[src/rtl/serial_link_phy_tx_mc_if.sv]
// Beat handshake bundle for the serial link PHY transmitter.
//   data_out       : beat payload, channel c at [c*2*NumLanes +: 2*NumLanes]
//   data_out_valid : source has a beat
//   data_out_ready : PHY takes the beat this cycle (valid & ready)
// master = beat source, slave = PHY.
interface serial_link_phy_tx_mc_if #(
  parameter int NumChannels = 2,
  parameter int NumLanes    = 8
);
  logic [NumChannels*2*NumLanes-1:0] data_out;
  logic                              data_out_valid;
  logic                              data_out_ready;

  modport master (output data_out, data_out_valid, input data_out_ready);
  modport slave  (input data_out, data_out_valid, output data_out_ready);
endinterface

[src/rtl/serial_link_phy_tx_mc.sv]
// Multi-channel source-synchronous serial link transmitter.
// Each accepted beat is held for div_q clk_i cycles. In DDR mode the low half
// of a channel's payload is driven for the first div_q/2 cycles and the high
// half for the rest; in SDR mode only the low half is driven. A forwarded
// clock per channel toggles at two programmable positions within the beat.
// Ports:
//   clk_i, rst_ni       : clock, async active-low reset
//   ddr_en_i            : 1=DDR, 0=SDR (latched at burst start)
//   clk_div_i           : beat period in cycles, clamped to [2, MaxClkDiv]
//   clk_shift_start_i   : first forwarded-clock toggle position
//   clk_shift_end_i     : second forwarded-clock toggle position
//   channel_en_i        : per-channel enable mask
//   beat_if             : payload valid/ready handshake (slave side)
//   busy_o              : high while a burst is in flight
//   ddr_rcv_clk_o       : forwarded clock per channel
//   ddr_o               : lane data, channel c at [c*NumLanes +: NumLanes]

// Per-channel output stage: registered lanes and forwarded clock.
module serial_link_phy_tx_mc_chan #(
  parameter int NumLanes = 8
) (
  input  logic                  clk_i,
  input  logic                  rst_ni,
  input  logic                  run,     // channel active in the next cycle
  input  logic                  low,     // next cycle drives the low half
  input  logic                  toggle,  // current cycle is a toggle position
  input  logic [2*NumLanes-1:0] data,    // payload for the next cycle
  output logic                  rcv_clk,
  output logic [NumLanes-1:0]   lanes
);
  always_ff @(posedge clk_i or negedge rst_ni) begin
    if (!rst_ni) begin
      rcv_clk <= 1'b0;
      lanes   <= '0;
    end else begin
      lanes <= run ? (low ? data[NumLanes-1:0] : data[2*NumLanes-1:NumLanes]) : '0;
      // Clock level carries across back-to-back beats; dropping out of the
      // burst parks it low on the same edge.
      if (!run)        rcv_clk <= 1'b0;
      else if (toggle) rcv_clk <= ~rcv_clk;
    end
  end
endmodule

module serial_link_phy_tx_mc #(
  parameter int NumChannels = 2,
  parameter int NumLanes    = 8,
  parameter int MaxClkDiv   = 32,
  localparam int CW         = $clog2(MaxClkDiv) + 1
) (
  input  logic                            clk_i,
  input  logic                            rst_ni,
  input  logic                            ddr_en_i,
  input  logic [CW-1:0]                   clk_div_i,
  input  logic [CW-1:0]                   clk_shift_start_i,
  input  logic [CW-1:0]                   clk_shift_end_i,
  input  logic [NumChannels-1:0]          channel_en_i,
  serial_link_phy_tx_mc_if.slave         beat_if,
  output logic                            busy_o,
  output logic [NumChannels-1:0]          ddr_rcv_clk_o,
  output logic [NumChannels*NumLanes-1:0] ddr_o
);
  localparam int DW = NumChannels * 2 * NumLanes;

  typedef enum logic {IDLE, ACTIVE} state_e;

  typedef struct packed {
    logic                   ddr_en;
    logic [CW-1:0]          div;
    logic [CW-1:0]          start;
    logic [CW-1:0]          stop;
    logic [NumChannels-1:0] mask;
  } cfg_t;

  state_e        state_q, state_d;
  logic [CW-1:0] cnt_q, cnt_d;
  logic [DW-1:0] data_q, data_d;
  cfg_t          cfg_q, cfg_d;
  logic [CW-1:0] div_clamped;
  logic          last, slot, hs, toggle, low_d, run_d;

  always_comb begin
    if (clk_div_i < CW'(2))              div_clamped = CW'(2);
    else if (clk_div_i > CW'(MaxClkDiv)) div_clamped = CW'(MaxClkDiv);
    else                                 div_clamped = clk_div_i;
  end

  // A new beat can be taken when idle or in the final cycle of a beat.
  assign last = (state_q == ACTIVE) && (cnt_q == cfg_q.div - CW'(1));
  assign slot = (state_q == IDLE) || last;
  assign hs   = beat_if.data_out_valid && slot;
  assign beat_if.data_out_ready = beat_if.data_out_valid && slot;

  always_comb begin
    state_d = state_q;
    cnt_d   = '0;
    data_d  = data_q;
    cfg_d   = cfg_q;
    if (hs) data_d = beat_if.data_out;
    if (state_q == IDLE) begin
      if (hs) begin
        state_d      = ACTIVE;
        cfg_d.ddr_en = ddr_en_i;
        cfg_d.div    = div_clamped;
        cfg_d.start  = clk_shift_start_i;
        cfg_d.stop   = clk_shift_end_i;
        cfg_d.mask   = channel_en_i;
      end
    end else if (last) begin
      if (!hs) state_d = IDLE;
    end else begin
      cnt_d = cnt_q + CW'(1);
    end
    run_d = (state_d == ACTIVE);
    low_d = !cfg_d.ddr_en || (cnt_d < (cfg_d.div >> 1));
    // cnt_q never reaches div_q, so positions >= div_q cannot match.
    toggle = (state_q == ACTIVE) && ((cnt_q == cfg_q.start) || (cnt_q == cfg_q.stop));
  end

  always_ff @(posedge clk_i or negedge rst_ni) begin
    if (!rst_ni) begin
      state_q <= IDLE;
      cnt_q   <= '0;
      data_q  <= '0;
      cfg_q   <= '0;
    end else begin
      state_q <= state_d;
      cnt_q   <= cnt_d;
      data_q  <= data_d;
      cfg_q   <= cfg_d;
    end
  end

  assign busy_o = (state_q == ACTIVE);

  // Output registers are loaded with the values of the coming cycle so that
  // a beat accepted in cycle t is on the wires from cycle t+1.
  for (genvar c = 0; c < NumChannels; c++) begin : g_chan
    serial_link_phy_tx_mc_chan #(.NumLanes(NumLanes)) u_chan (
      .clk_i   (clk_i),
      .rst_ni  (rst_ni),
      .run     (run_d && cfg_d.mask[c]),
      .low     (low_d),
      .toggle  (toggle),
      .data    (data_d[c*2*NumLanes +: 2*NumLanes]),
      .rcv_clk (ddr_rcv_clk_o[c]),
      .lanes   (ddr_o[c*NumLanes +: NumLanes])
    );
  end
endmodule
[src/flat_wrapper.sv]
// flat-port wrapper written by rule: the top's interface ports become plain ports
module serial_link_phy_tx_mc_flat 
#(
  parameter int NumChannels = 2,
  parameter int NumLanes    = 8,
  parameter int MaxClkDiv   = 32,
  localparam int CW         = $clog2(MaxClkDiv) + 1
)
  (clk_i, rst_ni, ddr_en_i, clk_div_i, clk_shift_start_i, clk_shift_end_i, channel_en_i, busy_o, ddr_rcv_clk_o, ddr_o, beat_if_data_out, beat_if_data_out_valid, beat_if_data_out_ready);
  serial_link_phy_tx_mc_if #(.NumChannels(NumChannels), .NumLanes(NumLanes)) beat_if_i ();
  input  logic clk_i;
  input  logic rst_ni;
  input  logic ddr_en_i;
  input  logic [CW-1:0] clk_div_i;
  input  logic [CW-1:0] clk_shift_start_i;
  input  logic [CW-1:0] clk_shift_end_i;
  input  logic [NumChannels-1:0] channel_en_i;
  output logic busy_o;
  output logic [NumChannels-1:0] ddr_rcv_clk_o;
  output logic [NumChannels*NumLanes-1:0] ddr_o;
  input wire logic [$bits(beat_if_i.data_out)-1:0] beat_if_data_out;
  input wire logic [$bits(beat_if_i.data_out_valid)-1:0] beat_if_data_out_valid;
  output wire logic [$bits(beat_if_i.data_out_ready)-1:0] beat_if_data_out_ready;
  assign beat_if_i.data_out = beat_if_data_out;
  assign beat_if_i.data_out_valid = beat_if_data_out_valid;
  assign beat_if_data_out_ready = beat_if_i.data_out_ready;
  serial_link_phy_tx_mc #(.NumChannels(NumChannels), .NumLanes(NumLanes), .MaxClkDiv(MaxClkDiv)) u_core (.clk_i(clk_i), .rst_ni(rst_ni), .ddr_en_i(ddr_en_i), .clk_div_i(clk_div_i), .clk_shift_start_i(clk_shift_start_i), .clk_shift_end_i(clk_shift_end_i), .channel_en_i(channel_en_i), .beat_if(beat_if_i), .busy_o(busy_o), .ddr_rcv_clk_o(ddr_rcv_clk_o), .ddr_o(ddr_o));
endmodule
[config.mk]
export PLATFORM = asap7
export DESIGN_NAME = serial_link_phy_tx_mc_flat
export DESIGN_NICKNAME = d
export VERILOG_FILES = /design/src/rtl/serial_link_phy_tx_mc_if.sv /design/src/rtl/serial_link_phy_tx_mc.sv /design/src/flat_wrapper.sv
export SDC_FILE = /design/constraint.sdc
export NUM_CORES = 1
export LEC_CHECK = 0
export ABC_AREA = 1
export BUFFER_PORTS_ARGS = -buffer_cell BUFx2_ASAP7_75t_R
export CORE_MARGIN = 1
export CORE_UTILIZATION = 40
export CORNER = BC
export DETAILED_ROUTE_END_ITERATION = 8
export HOLD_SLACK_MARGIN = 12.0
export PLACE_DENSITY_LB_ADDON = 0.25
export SYNTH_ARGS = -nofsm -noshare
export SYNTH_HDL_FRONTEND = slang
export SYNTH_SLANG_ARGS = --single-unit
[constraint.sdc]
# times in ps, capacitances in fF
create_clock -name clk_i -period 357 [get_ports clk_i]
set_input_delay 71.4 -clock clk_i [delete_from_list [all_inputs] [get_ports clk_i]]
set_output_delay 71.4 -clock clk_i [all_outputs]
set_load 2 [all_outputs]
[asap7_excerpts/config.mk]
# Some lines of asap7/config.mk
# A value set with ?= is a default, which the design's own settings replace.
export DONT_USE_CELLS          = *x1p*_ASAP7* *xp*_ASAP7*
export DONT_USE_CELLS          += SDF* ICG*
export IO_PLACER_H             ?= M4
export IO_PLACER_V             ?= M5
export MIN_ROUTING_LAYER       ?= M2
export MIN_CLK_ROUTING_LAYER   ?= M4
export MAX_ROUTING_LAYER       ?= M7
[asap7_excerpts/tech.lef]
# Some lines of asap7/lef/asap7_tech_1x_201209.lef
LAYER M2
  TYPE ROUTING ;
  DIRECTION HORIZONTAL ;
  WIDTH 0.018 ;
  PITCH 0.045 0.036 ;
END M2
LAYER M3
  TYPE ROUTING ;
  DIRECTION VERTICAL ;
  PITCH 0.036 ;
  WIDTH 0.018 ;
END M3
LAYER M4
  TYPE ROUTING ;
  DIRECTION HORIZONTAL ;
  PITCH 0.048 ;
  WIDTH 0.024 ;
END M4
LAYER M5
  TYPE ROUTING ;
  DIRECTION VERTICAL ;
  PITCH 0.048 ;
  WIDTH 0.024 ;
END M5
LAYER M6
  TYPE ROUTING ;
  DIRECTION HORIZONTAL ;
  PITCH 0.064 ;
  WIDTH 0.032 ;
END M6
LAYER M7
  TYPE ROUTING ;
  DIRECTION VERTICAL ;
  PITCH 0.064 ;
  WIDTH 0.032 ;
  TYPE ROUTING ;
  DIRECTION VERTICAL ;
END M7
# Some lines of asap7/lef/asap7sc7p5t_28_R_1x_220121a.lef
SITE asap7sc7p5t
  CLASS CORE ;
  SIZE 0.054 BY 0.270 ;
END asap7sc7p5t
[asap7_excerpts/setRC.tcl]
# Some lines of asap7/setRC.tcl
# Resistance in kohm and capacitance in fF, per um of wire. Final timing uses extracted values instead.
set_layer_rc -layer M2 -resistance 4.62311E-02 -capacitance 1.84542E-01
set_layer_rc -layer M3 -resistance 3.63251E-02 -capacitance 1.53955E-01
set_layer_rc -layer M4 -resistance 2.03083E-02 -capacitance 1.89434E-01
set_layer_rc -layer M5 -resistance 1.93005E-02 -capacitance 1.71593E-01
set_layer_rc -layer M6 -resistance 1.18619E-02 -capacitance 1.76146E-01
set_layer_rc -layer M7 -resistance 1.25311E-02 -capacitance 1.47030E-01
set_wire_rc -signal -resistance 3.23151E-02 -capacitance 1.73323E-01
set_wire_rc -clock -resistance 5.13971E-02 -capacitance 1.44549E-01
[asap7_excerpts/cells.lib]
/* An excerpt, not the whole library; the values are those that the flow read. Cells: for some kinds
   of gate, the type with the most total area after synthesis of run 1. It also covers part of the
   worst setup path after layout of run 1. Delay tables are given for some arcs of that path, cut to
   the rows and columns near its slews and loads. The other tables are samples, cut to their first
   index points. All files have the units and conditions of the first. Other cells, attributes and
   tables are omitted. */
/* asap7/lib/NLDM/asap7sc7p5t_AO_RVT_FF_nldm_211120.lib.gz */
library (asap7sc7p5t_AO_RVT_FF_nldm_211120) {
  delay_model : table_lookup;
  capacitive_load_unit (1,ff);
  leakage_power_unit : "1pW";
  time_unit : "1ps";
  voltage_unit : "1V";
  nom_temperature : 0;
  nom_voltage : 0.77;
  operating_conditions (PVT_0P77V_0C) {
    process : 1;
    temperature : 0;
    voltage : 0.77;
  }
  lu_table_template (delay_template_7x7_x1) {
    variable_1 : input_net_transition;
    variable_2 : total_output_net_capacitance;
  }
  cell (AO21x1_ASAP7_75t_R) {
    area : 0.08748;
    leakage_power () {
      value : 82.0151;
    }
    pin (Y) {
      direction : output;
      function : "(A1 * A2) + (B)";
    }
    pin (A1) {
      direction : input;
      capacitance : 0.620008;
    }
    pin (A2) {
      direction : input;
      capacitance : 0.634173;
    }
    pin (B) {
      direction : input;
      capacitance : 0.634463;
    }
  }
  cell (AOI21x1_ASAP7_75t_R) {
    area : 0.11664;
    pin (Y) {
      direction : output;
      function : "(!A1 * !B) + (!A2 * !B)";
      timing () {
        related_pin : "A1";
        timing_sense : negative_unate;
        timing_type : combinational;
        cell_rise (delay_template_7x7_x1) {
          index_1 ("5, 10, 20");
          index_2 ("2.88, 5.76, 11.52, 23.04");
          values ( \
            "12.7661, 20.1556, 34.7842, 63.9627", \
            "13.8955, 21.3279, 36.0135, 65.1987", \
            "16.1288, 23.6446, 38.3999, 67.5834" \
          );
        }
      }
    }
    pin (A1) {
      direction : input;
      capacitance : 1.23979;
    }
    pin (A2) {
      direction : input;
      capacitance : 1.08977;
    }
    pin (B) {
      direction : input;
      capacitance : 1.24162;
    }
  }
}
/* asap7/lib/NLDM/asap7sc7p5t_INVBUF_RVT_FF_nldm_220122.lib.gz */
library (asap7sc7p5t_INVBUF_RVT_FF_nldm_211120) {
  lu_table_template (delay_template_7x7_x1) {
    variable_1 : input_net_transition;
    variable_2 : total_output_net_capacitance;
  }
  cell (BUFx2_ASAP7_75t_R) {
    area : 0.0729;
    pin (Y) {
      direction : output;
      function : "A";
      timing () {
        related_pin : "A";
        timing_sense : positive_unate;
        timing_type : combinational;
        cell_fall (delay_template_7x7_x1) {
          index_1 ("20, 40");
          index_2 ("1.44, 2.88");
          values ( \
            "18.1586, 20.3794", \
            "22.9131, 25.2633" \
          );
        }
      }
    }
    pin (A) {
      direction : input;
      capacitance : 0.577042;
    }
  }
  cell (INVx1_ASAP7_75t_R) {
    area : 0.04374;
    pin (Y) {
      direction : output;
      function : "!A";
      timing () {
        related_pin : "A";
        timing_sense : negative_unate;
        timing_type : combinational;
        cell_fall (delay_template_7x7_x1) {
          index_1 ("5, 10, 20, 40");
          index_2 ("0.72, 1.44");
          values ( \
            "4.69356, 6.37879", \
            "5.91043, 7.93671", \
            "7.4414, 10.1602", \
            "9.35102, 13.0167" \
          );
        }
      }
    }
    pin (A) {
      direction : input;
      capacitance : 0.683716;
    }
  }
}
/* asap7/lib/NLDM/asap7sc7p5t_OA_RVT_FF_nldm_211120.lib.gz */
library (asap7sc7p5t_OA_RVT_FF_nldm_211120) {
  cell (OAI21x1_ASAP7_75t_R) {
    area : 0.11664;
    leakage_power () {
      value : 91.5746;
    }
    pin (Y) {
      direction : output;
      function : "(!A1 * !A2) + (!B)";
    }
    pin (A1) {
      direction : input;
      capacitance : 1.23921;
    }
    pin (A2) {
      direction : input;
      capacitance : 1.07892;
    }
    pin (B) {
      direction : input;
      capacitance : 1.37889;
    }
  }
}
/* asap7/lib/NLDM/asap7sc7p5t_SIMPLE_RVT_FF_nldm_211120.lib.gz */
library (asap7sc7p5t_SIMPLE_RVT_FF_nldm_250407) {
  lu_table_template (delay_template_7x7) {
    variable_1 : input_net_transition;
    variable_2 : total_output_net_capacitance;
  }
  power_lut_template (power_template_7x7) {
    variable_1 : input_transition_time;
    variable_2 : total_output_net_capacitance;
  }
  cell (NAND2x2_ASAP7_75t_R) {
    area : 0.1458;
    pin (Y) {
      direction : output;
      function : "(!A) + (!B)";
      timing () {
        related_pin : "A";
        timing_sense : negative_unate;
        timing_type : combinational;
        cell_rise (delay_template_7x7) {
          index_1 ("20, 40, 80");
          index_2 ("1.44, 2.88, 5.76, 11.52, 23.04");
          values ( \
            "12.2252, 14.6549, 18.7669, 26.515, 41.8539", \
            "16.3774, 19.5022, 24.8643, 33.517, 48.88", \
            "22.4811, 26.5498, 33.5988, 44.9362, 62.9085" \
          );
        }
      }
    }
    pin (A) {
      direction : input;
      capacitance : 2.09909;
    }
    pin (B) {
      direction : input;
      capacitance : 2.22176;
    }
  }
  cell (NOR2x1_ASAP7_75t_R) {
    area : 0.08748;
    cell_leakage_power : 45.8729;
    leakage_power () {
      value : 45.8729;
    }
    pin (Y) {
      direction : output;
      function : "(!A * !B)";
      timing () {
        related_pin : "A";
        timing_sense : negative_unate;
        timing_type : combinational;
        cell_fall (delay_template_7x7) {
          index_1 ("10, 20");
          index_2 ("0.72, 1.44");
          values ( \
            "8.47459, 10.2766", \
            "10.7685, 13.0528" \
          );
        }
      }
      internal_power () {
        related_pin : "B";
        rise_power (power_template_7x7) {
          index_1 ("5, 10, 20");
          index_2 ("0.72, 1.44, 2.88");
          values ( \
            "0.582777, 0.596245, 0.607077", \
            "0.567803, 0.578972, 0.593691", \
            "0.565157, 0.570824, 0.580211" \
          );
        }
      }
    }
    pin (A) {
      direction : input;
      capacitance : 1.08944;
    }
    pin (B) {
      direction : input;
      capacitance : 1.10419;
    }
  }
  cell (NOR2x2_ASAP7_75t_R) {
    area : 0.1458;
    pin (Y) {
      direction : output;
      function : "(!A * !B)";
      timing () {
        related_pin : "B";
        timing_sense : negative_unate;
        timing_type : combinational;
        cell_fall (delay_template_7x7) {
          index_1 ("40, 80");
          index_2 ("2.88, 5.76, 11.52");
          values ( \
            "14.6501, 20.1329, 28.7236", \
            "18.793, 26.023, 37.358" \
          );
        }
      }
    }
    pin (A) {
      direction : input;
      capacitance : 2.10831;
    }
    pin (B) {
      direction : input;
      capacitance : 2.22658;
    }
  }
}
/* asap7/lib/NLDM/asap7sc7p5t_SEQ_RVT_FF_nldm_220123.lib */
library (asap7sc7p5t_SEQ_RVT_FF_nldm_220123) {
  lu_table_template (delay_template_7x7) {
    variable_1 : input_net_transition;
    variable_2 : total_output_net_capacitance;
  }
  power_lut_template (passive_power_template_7x1) {
    variable_1 : input_transition_time;
  }
  cell (DFFASRHQNx1_ASAP7_75t_R) {
    area : 0.37908;
    leakage_power () {
      value : 190.671;
    }
    pin (QN) {
      direction : output;
      function : "IQN";
      timing () {
        related_pin : "CLK";
        timing_sense : non_unate;
        timing_type : rising_edge;
        cell_fall (delay_template_7x7) {
          index_1 ("10, 20");
          index_2 ("2.88, 5.76");
          values ( \
            "48.2945, 57.9249", \
            "51.0991, 60.73" \
          );
        }
      }
    }
    pin (CLK) {
      direction : input;
      capacitance : 0.503152;
      internal_power () {
        when : "(!D * !RESETN * !SETN * !QN)";
        rise_power (passive_power_template_7x1) {
          index_1 ("5, 10, 20");
          values ( \
            "0.3345, 0.32966, 0.324972" \
          );
        }
      }
    }
    pin (D) {
      direction : input;
      capacitance : 0.623429;
    }
    pin (RESETN) {
      direction : input;
      capacitance : 0.802909;
    }
    pin (SETN) {
      direction : input;
      capacitance : 1.16446;
    }
    ff (IQN,IQNN) {
      clear : "!SETN";
      clocked_on : "CLK";
      next_state : "!D";
      preset : "!RESETN";
    }
  }
}
* Yosys cells after proc, flatten, opt, wreduce, memory -nomap -nowiden
Cells that the tools add are included.
Storage, ports and cells: register bits 78, bits of input ports 56, output and inout port bits 20, word-level logic and storage cells 54
Operators by class: add/sub/neg operators 2, magnitude comparators 3, eq/ne operators 5, multiplexer cells 18, bitwise operators 3, reduce and logical (&&, ||, !) cells 10
Operators by type and width (count):
- 21-bit two-way mux | 2
- 32-bit two-way mux | 1
- 8-bit two-way mux | 4
- 6-bit two-way mux | 4
- 6-bit == test | 3
- 1-bit two-way mux | 7
- 6-bit by 1-bit adder with 6-bit output (second input constant) | 1
- 6-bit > comparator (second input constant) | 1
- 6-bit by 2-bit < comparator with 1-bit output (second input constant) | 1
- 6-bit by 5-bit < comparator with 1-bit output | 1
- 6-bit by 1-bit subtractor with 6-bit output (second input constant) | 1
- 1-bit logical AND | 5
- 2-bit by 1-bit inequality test with 1-bit output (second input constant) | 2
- 1-bit logical OR | 3
- 1-bit NOT | 3
- 2-bit AND reduction | 1
- 1-bit zero test | 1

* Longest topological paths before layout
Gate-level depths: netlist of run 1.
depth in word-level cells 11, mapped depth 19, gate-level depth less buffers 16

* Hierarchy
A second synthesis of run 1 with hierarchy kept.
Second synthesis, totals: cells, all modules 406, area total of the unflattened synthesis 63.802 µm²
By module, submodules not included:
- serial_link_phy_tx_mc | times used 1, cells an instance 308, area each 47.268 µm², seq. area each 22.745 µm²
- serial_link_phy_tx_mc_chan | times used 2, cells an instance 49, area each 8.267 µm², seq. area each 3.412 µm²

* Least setup slack after synthesis of run 1
No wires, ideal clock.
path kind flip-flop to output port, from reg u_core.cfg_q[14] (netlist bit), to out beat_if_data_out_ready, data arrival time 232.8 ps, data required time 285.6 ps, path slack 52.8 ps, cell stages (with the launch flop) 11, buffers on the path 2, cells stage by stage DFFASRHQNx1 -> NAND2x2 -> NOR3x2 -> NAND2x2 -> INVx1 -> NOR2x1 -> NOR2x1 -> AOI21x1 -> NOR2x1 -> BUFx3 -> BUFx3
Between the ends: cells in the longest elaborated chain, start to end 5
Ends and longest elaborated chain:
- from (decl) | RTL line serial_link_phy_tx_mc.sv:78 | cfg_t cfg_q, cfg_d;
- from (signal assigned) | RTL line serial_link_phy_tx_mc.sv:130 | cfg_q <= cfg_d;
- 6-bit by 1-bit subtractor with 6-bit output | RTL line serial_link_phy_tx_mc.sv:89 | assign last = (state_q == ACTIVE) && (cnt_q == cfg_q.div - CW'(1));
- 6-bit == test | RTL line serial_link_phy_tx_mc.sv:89
- 1-bit logical AND | RTL line serial_link_phy_tx_mc.sv:89
- 1-bit logical OR | RTL line serial_link_phy_tx_mc.sv:90 | assign slot = (state_q == IDLE) || last;
- 1-bit logical AND | RTL line serial_link_phy_tx_mc.sv:92 | assign beat_if.data_out_ready = beat_if.data_out_valid && slot;
- to (decl) | RTL line flat_wrapper.sv:23 | output wire logic [$bits(beat_if_i.data_out_ready)-1:0] beat_if_data_out_ready;
Every way passes these cells.

* Worst setup path after layout of run 1
Ends and elaborated chain as after synthesis.

* The excerpt's cells in the synthesized netlist of run 1
Instances and area:
- DFFASRHQNx1 | count 78, area of all instances 29.568 µm²
- NOR2x1 | count 71, area of all instances 6.211 µm²
- AO21x1 | count 48, area of all instances 4.199 µm²
- OAI21x1 | count 30, area of all instances 3.499 µm²
- AOI21x1 | count 29, area of all instances 3.383 µm²
- INVx1 | count 58, area of all instances 2.537 µm²
- BUFx2 | count 13, area of all instances 0.948 µm²
- NOR2x2 | count 5, area of all instances 0.729 µm²
- NAND2x2 | count 4, area of all instances 0.583 µm²
- other types (23) | count 102, area of all instances 13.137 µm²
- all cells | count 438, area of all instances 64.794 µm²

* Slew, load and delay along the final worst setup path of run 1
With extracted wires. A load is pins plus wire; the timer also models wire resistance, so a delay can differ from the table's value at that load.
Launch: path kind flip-flop to output port, launch clock arrival 47.1 ps
Arcs:
- DFFASRHQNx1 | pins CLK -> QN, edge in and out rise -> fall, wire delay to the input 0.0 ps, input slew 17.9 ps, fanout 4, output load 5.57 fF, arc delay 59.1 ps
- NAND2x2 | pins A -> Y, edge in and out fall -> rise, wire delay to the input 0.8 ps, input slew 41.1 ps, fanout 3, output load 6.37 fF, arc delay 25.9 ps
- NOR3x2 | pins A -> Y, edge in and out rise -> fall, wire delay to the input 0.3 ps, input slew 30.8 ps, fanout 6, output load 8.03 fF, arc delay 21.8 ps
- NAND2x2 | pins A -> Y, edge in and out fall -> rise, wire delay to the input 1.4 ps, input slew 32.0 ps, fanout 2, output load 2.37 fF, arc delay 16.5 ps
- INVx1 | pins A -> Y, edge in and out rise -> fall, wire delay to the input 0.2 ps, input slew 17.7 ps, fanout 1, output load 1.39 fF, arc delay 9.4 ps
- NOR2x1 | pins A -> Y, edge in and out fall -> rise, wire delay to the input 0.2 ps, input slew 11.5 ps, fanout 1, output load 1.15 fF, arc delay 9.5 ps
- NOR2x1 | pins A -> Y, edge in and out rise -> fall, wire delay to the input 0.1 ps, input slew 14.0 ps, fanout 1, output load 1.38 fF, arc delay 11.2 ps
- AOI21x1 | pins A1 -> Y, edge in and out fall -> rise, wire delay to the input 0.2 ps, input slew 12.5 ps, fanout 7, output load 7.99 fF, arc delay 26.5 ps
- NOR2x2 | pins B -> Y, edge in and out rise -> fall, wire delay to the input 2.4 ps, input slew 61.9 ps, fanout 3, output load 3.59 fF, arc delay 18.2 ps
- BUFx2 | pins A -> Y, edge in and out fall -> fall, wire delay to the input 0.6 ps, input slew 23.0 ps, fanout 1, output load 2.39 fF, arc delay 20.2 ps
End of the path: data arrival time 271.8 ps, data required time 285.6 ps, path slack 13.8 ps

==> results of run 1 <==
[report_power, final]
part           leakage (uW)  total (uW)  internal (uW)  switching [uW]
clock network       0.00148         233            120             113
logic                0.0256        1250            505             743
registers           0.00890         609            520            89.4
total                0.0360        2090           1140             946
[per-layer routing]
| layer | vias to the layer above | part of all wire (%) |
|---|---|---|
| M1 | 1623 | - |
| M7 | - | 0 |
| M2 | 2427 | 39 |
| M3 | 197 | 48 |
| M5 | 0 | 5.7 |
| M6 | 0 | 0 |
| M4 | 59 | 7.6 |
[path summary, 6_finish.rpt]
| kind | from | endpoint | cells past startpoint |
|---|---|---|---|
| max in group asynchronous | rst_ni | u_core.cfg_q[6] | 2 |
| min in group asynchronous | rst_ni | u_core.data_q[12] | 1 |
| max | u_core.cfg_q[14] | beat_if_data_out_ready | 9 |
| min | clk_shift_end_i[3] | u_core.cfg_q[5] | 2 |
| min reg2reg | u_core.cfg_q[9] | u_core.cfg_q[9] | 2 |
| max reg2reg | u_core.cfg_q[14] | u_core.g_chan[1].u_chan.lanes[4] | 15 |
[sequential cells by signal, summed over array words and instances (netlist names)]
| signal | cells |
|---|---|
| u_core.data_q | 32 |
| u_core.cfg_q | 21 |
| u_core.g_chan.u_chan.lanes | 16 |
| u_core.cnt_q | 6 |
| u_core.g_chan.u_chan.rcv_clk | 2 |
| u_core.busy_o | 1 |
[worst reg2reg max path: cells and delay by family, from the launching register on]
| family | cells | stage delay, ps |
|---|---|---|
| AO/OA/AOI/OAI | 6 | 85 |
| AND/OR/NAND/NOR | 7 | 114 |
| buffers and inverters | 2 | 60 |
| flip-flops | 1 | 59 |
[synth_stat cells]
master	instances	area (um2)
OA21x2	2	0.204
BUFx3	7	0.612
NOR2x2	5	0.729
NAND2x1	20	1.75
INVx3	2	0.146
TIEHIx1	1	0.0437
NAND3x1	17	2.73
AOI211x1	1	0.175
AO22x1	5	0.656
NOR3x2	1	0.292
AOI21x1	29	3.38
AO221x1	2	0.292
INVx2	1	0.0583
OAI22x1	2	0.292
AO32x1	1	0.117
INVx1	58	2.54
OR5x1	2	0.233
XNOR2x2	2	0.321
BUFx12f	2	0.525
DFFASRHQNx1	78	29.6
NOR3x1	4	0.642
BUFx6f	5	0.729
AND2x2	2	0.175
XOR2x2	14	2.25
AND3x1	7	0.612
OAI21x1	30	3.50
XNOR2x1	1	0.175
NOR2x1	71	6.21
BUFx4f	1	0.117
AO21x1	48	4.20
NAND2x2	4	0.583
BUFx2	13	0.948
[through the flow]
stage                     util (%)  total power [uW]  hold slack (ps)  TNS [ps]  cells
final                         48.9              2090             34.9         0    689
after floorplan                  -              1750             48.2         0    515
after global placement        47.4              1840             50.8         0    666
after detailed placement      47.4              1850             50.1         0    666
after global routing          48.9              2180             30.8    -0.721    689
after CTS                     48.6              2090             33.1         0    683
[kinds of logic after synthesis]
group | Yosys count | share of synthesized area, %
buf+inv | 89 | 8.75
other cells | 1 | 0.0675
compound gates | 120 | 19.8
flops | 78 | 45.6
simple gates | 133 | 21.5
xor+xnor | 17 | 4.23
[area by class of cell]
class                           count  area, um2  area share, %
Clock inverter                      2      0.146          0.189
Sequential cell                    78       29.6           38.3
Tie cell                           78       3.41           4.42
Timing Repair Buffer               94       7.30           9.47
Tap cell                           92       2.68           3.48
Clock buffer                       14       1.71           2.21
Inverter                           61       2.74           3.55
Multi-Input combinational cell    270       29.6           38.3
[timing repair]
item | 4_1_cts | 5_1_grt
setup buffers | 1 | 6
cloned | 0 | 0
endpoints found under the setup margin | 1 | 1
resized for setup | 0 | 0
pin swaps | 1 | 1
==> flow_summary.yaml, run 1 <==
setup_path:
  reg2reg_setup_slack_ps: 25
  worstSetupStartpointType: "flop"
  worst-setup-path-type: "reg -> out"
  cpMaxStageDelayCell: "DFFASRHQNx1"
  crit_buf_inv: 2
  end_kind: "output pin"
  worstPathMaxFanout: 7
  worst_path_largest_cell_delay_ps: 59
  path_delay_family: "simple AND/OR/NAND/NOR gates"
  cell_by_cell_trace_of_the_critical_path: "NAND2x2, NOR3x2, NAND2x2, INVx1, NOR2x1, NOR2x1, AOI21x1, NOR2x2, BUFx2"
  cp.arrival_ps: 272
  required_ps: 286
clock_network:
  clk_root_buffer_cell: "BUFx4"
  clk_path_buf_depth: 2
  h-tree-depth: 3
  ctsHoldBuffers: 0
  cts_tree: "built"
  clock_sink_count: 78
  cts_inserted_buffers: 9
  worstSkewPairLatency_ps: 47
  cts.reportedPaths.clkPinSlew_ps: 18
timing:
  min_period_over_period_pct: 96.1
  timing_worst_slew_pin_value_ps: 175
  clock-skew-final_ps: 2.81
  final_hold_viol_count: 0
  final_ws_setup_ps: 13.8
  slew_violations: 0
  slew_headroom_pct: 45.2
  post-route-min-period_ps: 343
  fmax_mhz: 2910
  setup_viol: 0
layout:
  fill_cells: 834
  nNetsFinal: 648
  synthesis_to_finish_area_growth_pct: 19.0
  antenna-diode-count: 0
  mostFrequentLayoutCells: "DFFASRHQNx1 (78), TIEHIx1 (78), BUFx2 (77)"
  final_area_um2: 77.1
  drive_above_1_share_pct: 24.1
floorplanning:
  die-area_um2: 217
  fp.dieH_um: 14.7
  initial_core_utilization_pct: 41.1
  std_cell_rows: 46
  pin_count: 76
  core-area_um2: 158
  die_x_um: 14.7
global_routing:
  grt_remaining_overflow: 0
  grt_pass1_vias: 4124
  global_route.usage.m3_pct: 14.2
  m2_usage_pct: 16.5
  busiest_layer: "M2"
  m4_capacity_usage_during_global_routing_pct: 2.33
  pin_count_of_the_biggest_net_entering_global_routing: 51
  gr-usage-all-layers_pct: 7.45
  grt_pass1_wl_mm: 2.02
power:
  p_leak_uw: 0.0360
  vdd.ir_drop.worst_uv: 6530
  power_density_mw_per_mm2: 27100
synth:
  synth.distinct_cells: 32
  syn-mean-instance-area_um2: 0.148
  yosys_warnings: 1
  synth_seq_area_share_pct: 45.6
  syn_area_um2: 64.8
  number_of_instances_in_the_synthesized_netlist: 438
  postSynthRegisterBits: 78
route:
  detailroute.wirelength.m3_um: 599
  route.vias.total: 4306
  wl_m4_um: 95
  detail-route-antenna-nets: 0
  drt-initial-drc-count: 112
  drcViolationCount: 0
  routedWlPerCell_um: 1.81
  detail_route.vias_per_cell: 6.25
  m2_length_um: 484
  detail_route.first_pass.iterations: 2
  wirelength_mm: 1.25
place:
  port-buffer-count: 75
  routability_driven_placement_congestion_ratio: 0.563
  dp_wirelength_um: 943
  pre_cts_ws_ps: 30.1
  post_dp_cell_area_um2: 74.7
job:
  drv.max_cap_violation_count: 0
min_path:
  min_path_type: "in -> reg"
status:
  outcome: "finished, final reports clean"
No activity file was read; power rests on OpenSTA's default activity.
==> run 2: changes to the inputs <==
- GPL_TIMING_DRIVEN: unset -> 0
- clock period: 357 -> 333 ps (I/O delays scaled with it)
==> flow_summary.yaml, run 2 (synthesis gave the netlist of run 1 again) <==
route:
  wl_m4_um: 101
  m2_length_um: 500
  routedWlPerCell_um: 1.82
  drt-initial-drc-count: 80
  detail_route.first_pass.iterations: 3
  route.vias.total: 4345
  detailroute.wirelength.m3_um: 617
  drcViolationCount: 0
  detail_route.vias_per_cell: 6.12
  dr.max_layer_used: "M5"
  detail-route-antenna-nets: 0
  wirelength_mm: 1.29
layout:
  antenna-diode-count: 0
  final-instance-count-excl-fill: 710
  fill_cells: 826
  drive_above_1_share_pct: 26.5
  ff_latch_area_um2: 29.6
  synthesis_to_finish_area_growth_pct: 22.1
  mostFrequentLayoutCells: "BUFx2 (90), DFFASRHQNx1 (78), TIEHIx1 (78)"
  largest_registers: "u_core.data_q x32, u_core.cfg_q x21, u_core.g_chan.u_chan.lanes x16"
  layout_commonest_cell: "BUFx2"
  multi_input_area_um2: 29.5
  nNetsFinal: 669
  top_register: "u_core.data_q"
  largest_register_ffs: 32
clock_network:
  worstSkewPairLatency_ps: 48
  h-tree-depth: 3
  clk_path_buf_depth: 2
  ctsHoldBuffers: 0
  cts.reportedPaths.clkPinSlew_ps: 19
  clock_sink_count: 78
  clk_root_buffer_cell: "BUFx4"
  cts_inserted_buffers: 9
  cts_tree: "built"
power:
  power_density_mw_per_mm2: 29400
  power_uw: 2320
  p_leak_uw: 0.0379
  vdd.ir_drop.worst_uv: 7500
place:
  port-buffer-count: 75
  routability_driven_placement_congestion_ratio: 0.582
  dp_wirelength_um: 967
  placed_cells_incl_taps: 682
timing:
  clock-skew-final_ps: 2.72
  setup_viol: 0
  timing_worst_slew_pin_value_ps: 280
  slew_violations: 0
  slew_headroom_pct: 12.6
  rsz0062_at_grt: "true"
  fmax_mhz: 3130
  post-route-min-period_ps: 320
  final_hold_viol_count: 0
  min_period_over_period_pct: 96.0
setup_path:
  worstSetupStartpointType: "flop"
  worst-setup-path-type: "reg -> out"
  rr_worst_depth: 18
  required_ps: 266
  cpMaxStageDelayCell: "DFFASRHQNx1"
  cell_by_cell_trace_of_the_critical_path: "BUFx6f, NAND2x2, NOR2x2, OAI21x1, INVx1, OAI21x1, NOR2x1, AOI21x1, NOR2x1, BUFx6f, BUFx2"
  cp.arrival_ps: 253
  worstPathMaxFanout: 8
  end_kind: "output pin"
  worst_path_largest_cell_delay_ps: 44
status:
  outcome: "finished, final reports clean"
global_routing:
  grt_remaining_overflow: 0
  grt_pass1_wl_mm: 2.04
  gr-usage-all-layers_pct: 7.61
  grt_pass1_vias: 4185
  pin_count_of_the_biggest_net_entering_global_routing: 79
floorplanning:
  fp.dieH_um: 14.7
  die_x_um: 14.7
  core-area_um2: 158
  std_cell_rows: 46
  pin_count: 76
  initial_core_utilization_pct: 41.1
  die-area_um2: 217
min_path:
  min_path_type: "in -> reg"
  hold_depth: 2
job:
  drv.max_cap_violation_count: 0
## run 2: cell type report
type                       count  share of cell area [%]
buffer                        27                    3.67
clock buffer                  12                    1.64
clock inverter                 4                   0.461
inverter                      61                    3.47
multi-input combinational    270                    37.3
sequential                    78                    37.4
tap                           92                    3.39
tie                           78                    4.31
timing repair buffer          88                    8.35
## run 2: where the power goes
part	switching, uW	internal, uW	total [uW]
Clock	133	101	233
Combinational	834	615	1450
Sequential	82.8	557	640
Total	1050	1270	2320
## run 2: path summary, 6_finish.rpt
path                                               endpoint  slack, ps          startpoint
max in group asynchronous                   u_core.cnt_q[0]        208              rst_ni
setup / recovery                     beat_if_data_out_ready         13    u_core.cfg_q[15]
min in group asynchronous                 u_core.data_q[12]         62              rst_ni
hold / removal                              u_core.cfg_q[3]         29  clk_shift_end_i[1]
hold reg to reg                             u_core.cfg_q[9]         52     u_core.cfg_q[9]
setup reg to reg           u_core.g_chan[0].u_chan.lanes[5]         23    u_core.cfg_q[15]
## run 2: what timing repair did
action / 4_1_cts / 5_1_grt
setup buffers: 6 / 7
gates resized for setup: 3 / 0
pin swaps: 1 / 3
endpoints found under the setup margin: 1 / 10
## run 2: critical path, delay by kind of cell, from the launching register on
kind | cells | cell delay (ps)
buf+inv | 4 | 61
simple gates | 4 | 57
flops | 1 | 44
compound gates | 3 | 39
## run 2: through the flow
step / setup slack, ps / hold WS, ps / TNS (ps) / instance area, um2 / utilization (%)
2_1_floorplan: 33.6 / 48.2 / 0 / 68.2 / -
3_3_place_gp: -8.19 / 51.4 / -75.9 / 76.3 / 48.4
3_5_place_dp: -11.5 / 51.6 / -107 / 76.3 / 48.4
4_1_cts: 3.02 / 27.9 / 0 / 78.5 / 49.8
5_1_grt: -1.08 / 25.3 / -1.08 / 79.1 / 50.2
6_report: 13.3 / 29.4 / 0 / 79.1 / 50.2
## run 2: metal layers
layer	global-route usage (%)	up-vias
M7	0	-
M6	0	0
M5	3.75	0
M4	2.13	61
M3	14.4	226
M2	17.3	2393
M1	-	1665
